File: src/rtl/cpu_ctrl_pkg.sv
// cpu_ctrl_pkg: shared states, bit indices, opcodes and ALU codes for the control sequencer
package cpu_ctrl_pkg;

    typedef enum logic [3:0] {
        S_IDLE  = 4'd0,
        S_T0    = 4'd1,
        S_T1    = 4'd2,
        S_T2    = 4'd3,
        S_T3    = 4'd4,
        S_T4    = 4'd5,
        S_T5    = 4'd6,
        S_T6    = 4'd7,
        S_T7    = 4'd8,
        S_T8    = 4'd9,
        S_HALT  = 4'd10,
        S_FAULT = 4'd11
    } state_t;

    localparam int EN_HI      = 16;
    localparam int EN_LO      = 17;
    localparam int EN_ZHI     = 18;
    localparam int EN_ZLO     = 19;
    localparam int EN_PC      = 20;
    localparam int EN_MDR     = 21;
    localparam int EN_INPORT  = 22;
    localparam int EN_IR      = 23;
    localparam int EN_Z       = 24;
    localparam int EN_MAR     = 25;
    localparam int EN_OUTPORT = 26;
    localparam int EN_Y       = 27;

    localparam int BS_HI     = 16;
    localparam int BS_LO     = 17;
    localparam int BS_ZHI    = 18;
    localparam int BS_ZLO    = 19;
    localparam int BS_PC     = 20;
    localparam int BS_MDR    = 21;
    localparam int BS_INPORT = 22;
    localparam int BS_C      = 23;

    localparam logic [4:0] OP_RMAX = 5'h07;
    localparam logic [4:0] OP_ADDI = 5'h08;
    localparam logic [4:0] OP_LD   = 5'h09;
    localparam logic [4:0] OP_ST   = 5'h0A;
    localparam logic [4:0] OP_HALT = 5'h1F;

    localparam logic [3:0] ALU_ADD = 4'd0;
    localparam logic [3:0] ALU_SUB = 4'd1;
    localparam logic [3:0] ALU_AND = 4'd2;
    localparam logic [3:0] ALU_OR  = 4'd3;
    localparam logic [3:0] ALU_SHR = 4'd4;
    localparam logic [3:0] ALU_SHL = 4'd5;
    localparam logic [3:0] ALU_ROR = 4'd6;
    localparam logic [3:0] ALU_ROL = 4'd7;
    localparam logic [3:0] ALU_INC = 4'd8;

    function automatic logic [31:0] bit32(input int idx);
        return 32'(1) << idx;
    endfunction

endpackage

File: src/rtl/reg_sel_decoder.sv
// reg_sel_decoder: 4-bit register index to 16-bit one-hot select
module reg_sel_decoder (
    input  logic [3:0]  i_idx,
    output logic [15:0] o_sel
);

    assign o_sel = 16'(1) << i_idx;

endmodule

File: src/rtl/control_sequencer.sv
// control_sequencer: multi-cycle fetch/decode/execute control FSM for the register datapath
module control_sequencer
    import cpu_ctrl_pkg::*;
(
    input  logic        clk,
    input  logic        clr,
    input  logic        run,
    input  logic [31:0] ir,
    input  logic        mem_ready,
    output logic [31:0] enable,
    output logic [31:0] busSelect,
    output logic [3:0]  Control_Signals,
    output logic        MR_Read,
    output logic        mem_write,
    output logic        done,
    output logic        fault,
    output logic [3:0]  state_dbg
);

    state_t      r_state;
    state_t      w_next;
    logic [4:0]  w_op;
    logic [15:0] w_ra_sel;
    logic [15:0] w_rb_sel;
    logic [15:0] w_rc_sel;
    logic        w_is_r;
    logic        w_is_ld;
    logic        w_is_st;
    logic        w_legal;
    logic        w_unused;

    assign w_op     = ir[31:27];
    assign w_is_r   = w_op <= OP_RMAX;
    assign w_is_ld  = w_op == OP_LD;
    assign w_is_st  = w_op == OP_ST;
    assign w_legal  = w_op <= OP_ST;
    assign w_unused = ^ir[14:0];
    assign state_dbg = r_state;

    reg_sel_decoder u_ra (.i_idx(ir[26:23]), .o_sel(w_ra_sel));
    reg_sel_decoder u_rb (.i_idx(ir[22:19]), .o_sel(w_rb_sel));
    reg_sel_decoder u_rc (.i_idx(ir[18:15]), .o_sel(w_rc_sel));

    // state register; clr wins over every other input
    always_ff @(posedge clk) begin
        r_state <= clr ? S_IDLE : w_next;
    end

    // next state and all control outputs from current state and ir
    always_comb begin
        w_next          = r_state;
        busSelect       = '0;
        enable          = '0;
        Control_Signals = ALU_ADD;
        MR_Read         = 1'b0;
        mem_write       = 1'b0;
        done            = 1'b0;
        fault           = 1'b0;
        case (r_state)
            S_IDLE: w_next = run ? S_T0 : S_IDLE;
            S_T0: begin
                busSelect       = bit32(BS_PC);
                enable          = bit32(EN_MAR) | bit32(EN_Z);
                Control_Signals = ALU_INC;
                w_next          = S_T1;
            end
            S_T1: begin
                busSelect = bit32(BS_ZLO);
                enable    = bit32(EN_PC);
                w_next    = S_T2;
            end
            S_T2: begin
                MR_Read = 1'b1;
                enable  = mem_ready ? bit32(EN_MDR) : '0;
                w_next  = mem_ready ? S_T3 : S_T2;
            end
            S_T3: begin
                busSelect = bit32(BS_MDR);
                enable    = bit32(EN_IR);
                w_next    = S_T4;
            end
            S_T4: begin
                busSelect = w_legal ? {16'b0, w_rb_sel} : '0;
                enable    = w_legal ? bit32(EN_Y) : '0;
                w_next    = w_legal ? S_T5 : (w_op == OP_HALT) ? S_HALT : S_FAULT;
            end
            S_T5: begin
                busSelect       = w_is_r ? {16'b0, w_rc_sel} : bit32(BS_C);
                Control_Signals = w_is_r ? {1'b0, w_op[2:0]} : ALU_ADD;
                enable          = bit32(EN_Z);
                w_next          = S_T6;
            end
            S_T6: begin
                busSelect = bit32(BS_ZLO);
                enable    = (w_is_ld || w_is_st) ? bit32(EN_MAR) : {16'b0, w_ra_sel};
                w_next    = (w_is_ld || w_is_st) ? S_T7 : S_T0;
            end
            S_T7: begin
                busSelect = w_is_st ? {16'b0, w_ra_sel} : '0;
                enable    = (w_is_st || mem_ready) ? bit32(EN_MDR) : '0;
                MR_Read   = !w_is_st;
                w_next    = (w_is_st || mem_ready) ? S_T8 : S_T7;
            end
            S_T8: begin
                busSelect = w_is_st ? '0 : bit32(BS_MDR);
                enable    = w_is_st ? '0 : {16'b0, w_ra_sel};
                mem_write = w_is_st;
                w_next    = (!w_is_st || mem_ready) ? S_T0 : S_T8;
            end
            S_HALT:  done  = 1'b1;
            S_FAULT: fault = 1'b1;
            default: w_next = S_IDLE;
        endcase
    end

endmodule

File: config.mk
export PLATFORM = ihp-sg13g2
export DESIGN_NAME = control_sequencer
export DESIGN_NICKNAME = d
export VERILOG_FILES = /design/src/rtl/cpu_ctrl_pkg.sv /design/src/rtl/reg_sel_decoder.sv /design/src/rtl/control_sequencer.sv
export SDC_FILE = /design/constraint.sdc
export NUM_CORES = 1
export LEC_CHECK = 0
export ABC_AREA = 1
export BUFFER_PORTS_ARGS = -buffer_cell sg13g2_buf_2
export CAP_MARGIN = 20
export CORE_MARGIN = 22
export CORE_UTILIZATION = 40
export DETAILED_ROUTE_END_ITERATION = 8
export PLACE_DENSITY = 0.87
export RECOVER_POWER = 100
export SKIP_CTS_REPAIR_TIMING = 1
export SLEW_MARGIN = 20
export SYNTH_ARGS = -nofsm -noshare
export SYNTH_HDL_FRONTEND = slang
export SYNTH_SLANG_ARGS = --single-unit
File: constraint.sdc
create_clock -name clk -period 3.2 [get_ports clk]
set_clock_uncertainty 0.2 [all_clocks]
set_input_delay 0.48 -clock clk [delete_from_list [all_inputs] [get_ports clk]]
set_output_delay 0.48 -clock clk [all_outputs]
set_load 0.1 [all_outputs]
==> impl_metrics.csv <==
group,metric,value,unit
run_status,outcome,"finished clean",
sta,worstMarginPinSlew,0.444,ns
detailed_routing,drtPass1Iterations,4,
critical_path,max_stage_delay,0.35,ns
hold_path,hp-start,"clr",
place,portBuffers,74,
sta,drv_fanout,0,
place,dp_worst_setup_slack,0.927,ns
critical_path,start_kind,"primary input",
cts,cts_tree,"done",
critical_path,worstSetupEndpointType,"primary output",
floorplanning,coreArea,5410,sq um
sta,min_period,2.62,ns
detailed_routing,vias_per_cell,5.33,
detailed_routing,drt_iter0_drc,84,
logic_synthesis,synth_area,2280,sq um
cts,clk_pin_slew,0.03,ns
floorplanning,io_pins,112,
critical_path,r2r_start,"state_dbg[3]",
critical_path,path_delay_family,"simple AND/OR/NAND/NOR gates",
detailed_routing,drt-total-wl,7.37,mm
flow_run,drv_cap,0,
floorplanning,nWellTaps,0,
pwr,power_density,119,nW/um^2
detailed_routing,num_vias,1770,
sta,fin_setup_tns,0,ns
place,place_area,2940,sq um
floorplanning,die_x,119,um
logic_synthesis,yosysTopAreaCell,"nor2_1",
sta,relSlewSlack,82.3,%
finish,fill_cells,398,
logic_synthesis,synth_area_leaders,"nor2_1 13%, nand2_1 11%, buf_1 8.6%",
pwr,ir_drop,0.697,mV
sta,rsz0062_at_grt,"false",
detailed_routing,drc,0,
pwr,p_leak,155,nW
detailed_routing,detail_route.wl_per_cell,22.2,um
logic_synthesis,yosysTopAreaCellShare,12.7,%
cts,cts_buffer_depth,2,
cts,numCtsBuffers,3,
floorplanning,start_util,42.1,%
finish,regArea,196,sq um
critical_path,crit_required,2.52,ns
logic_synthesis,ys_warn_count,1,
global_route,grt_util_all_layers,6.97,%
logic_synthesis,synth_top_cells_by_count,"40 x nor2_1, 36 x nand2_1, 27 x buf_1, 24 x inv_1",
global_route,overflow,0,
place,gp_congestion,0.568,
finish,multi_input_area,1660,sq um
critical_path,crit_path_cell_trace,"buf_2, nor2b_1, nand2_1, nand2_2, nand2_1, nor2b_1, nand3_1, nand2_1, buf_1",
cts,cts_root_buffer,"buf_4",
logic_synthesis,syn_avg_cell_area,8.96,sq um
floorplanning,die_area,14300,sq um
sta,hold_slack,0.263,ns
critical_path,worst_setup_path_startpoint,"ir[30]",
critical_path,crit_fanout,8,
critical_path,cp_common_cell,"nand2_1",
finish,finalNetCount,370,
detailed_routing,wl_metal4,105,um
finish,largest_reg_flops,4,
cts,cts.sinks,4,
place,dpl.hpwl,6.51,mm
hold_path,hold_depth,2,
sta,hold_viol,0,
global_route,grt_pass1_vias,1738,
logic_synthesis,ys_seq_area_share,8.61,%
logic_synthesis,ys_types,25,
sta,setup_viol,0,
logic_synthesis,ys_ff_latch,4,
critical_path,cp.buffers_inverters,2,
finish,drive_gt1_share,11.7,%
detailed_routing,ant_nets,0,
finish,num_antenna_cells,0,
cts,insertion_delay,0.16,ns
detailed_routing,wl_metal3,3.25,mm
sta,setup_ws,0.578,ns
critical_path,crit_slowest_cell,"buf_1",
critical_path,criticalPathCategory,"primary input to primary output",
hold_path,hp-class,"primary input to flop",
sta,post-route-period-util,81.9,%
finish,area_delta_synth_final,26.0,%
logic_synthesis,netlist_instances,254,
critical_path,cp.depth,9,
critical_path,ff2ff_path_depth,7,
finish,stdcell_area,2870,sq um
detailed_routing,wl_metal2,4.01,mm
logic_synthesis,ys.flop_type,"dfrbpq_1",
global_route,grt_pass1_wl,11.1,mm
critical_path,cp.arrival,1.94,ns
cts,htree_levels,1,
sta,fmaxAchievable,0.381,GHz
floorplanning,die_h,119,um
floorplanning,rows,19,
global_route,grt_start_max_net_pins,9,
global_route,antenna_found_initial,0,
sta,final_max_slew_viol_count,0,
logic_synthesis,synth.most_common_cell,"nor2_1",
## layout make-up
| cell class | count | area share, % |
|---|---|---|
| flip-flops and latches | 4 | 6.83 |
| clock buffers | 3 | 1.52 |
| repair buffers | 82 | 22.3 |
| tie cells | 26 | 6.58 |
| inverters | 26 | 5.06 |
| multi-input cells | 191 | 57.7 |
## cells by family after synthesis
logic type / after synthesis / synth area share, %
DFF: 4 / 8.61
buffers and inverters: 57 / 17.1
and+or+nand+nor: 174 / 66.9
other: 2 / 0.637
AOI/OAI and AO/OA: 17 / 6.77
## worst reg2reg max path, delay by kind of cell, from the launching register on
kind | cells | stage delay [ns]
DFF | 1 | 0.23
AOI/OAI and AO/OA | 1 | 0.08
buffers and inverters | 2 | 0.14
and+or+nand+nor | 4 | 0.39
## cell usage in the layout, fill, tap and decap left out, drive strengths merged
cell type and instances:
buf 85, nor2 44, nand2 43, inv 26, tielo 22, nor3 22
nand3 20, nor2b 18, a21oi 14, nor4 12, nand4 6, nand2b 6
dfrbpq 4, tiehi 4, o21ai 3, and2 2, and3 1
## through the flow
| step | util (%) | total power, mW | instances |
|---|---|---|---|
| 6_report | 53.0 | 0.342 | 332 |
| 2_1_floorplan | - | 0.264 | 278 |
| 3_3_place_gp | 54.3 | 0.295 | 329 |
| 3_5_place_dp | 54.3 | 0.298 | 329 |
| 5_1_grt | 53.0 | 0.359 | 332 |
| 4_1_cts | 55.1 | 0.349 | 332 |
## routing by layer
metal / global-route usage, % / vias to the layer above / part of all wire (%)
Metal1: - / 937 / -
Metal2: 18.1 / 805 / 54
Metal4: 0 / 0 / 1.4
Metal3: 10.7 / 28 / 44
Metal5: 0 / - / 0
## final timing paths
path                                     end  slack [ns]
worst min-delay path            state_dbg[1]        0.26
worst max register to register  state_dbg[2]        2.03
worst max-delay path            busSelect[5]        0.58
worst min register to register  state_dbg[1]        0.27
## power breakdown
part	internal, mW	switching [mW]
Combinational	0.0326	0.180
Sequential	0.0752	0.00588
Clock	0.0340	0.0147
Power figures use the tool's default switching activity.
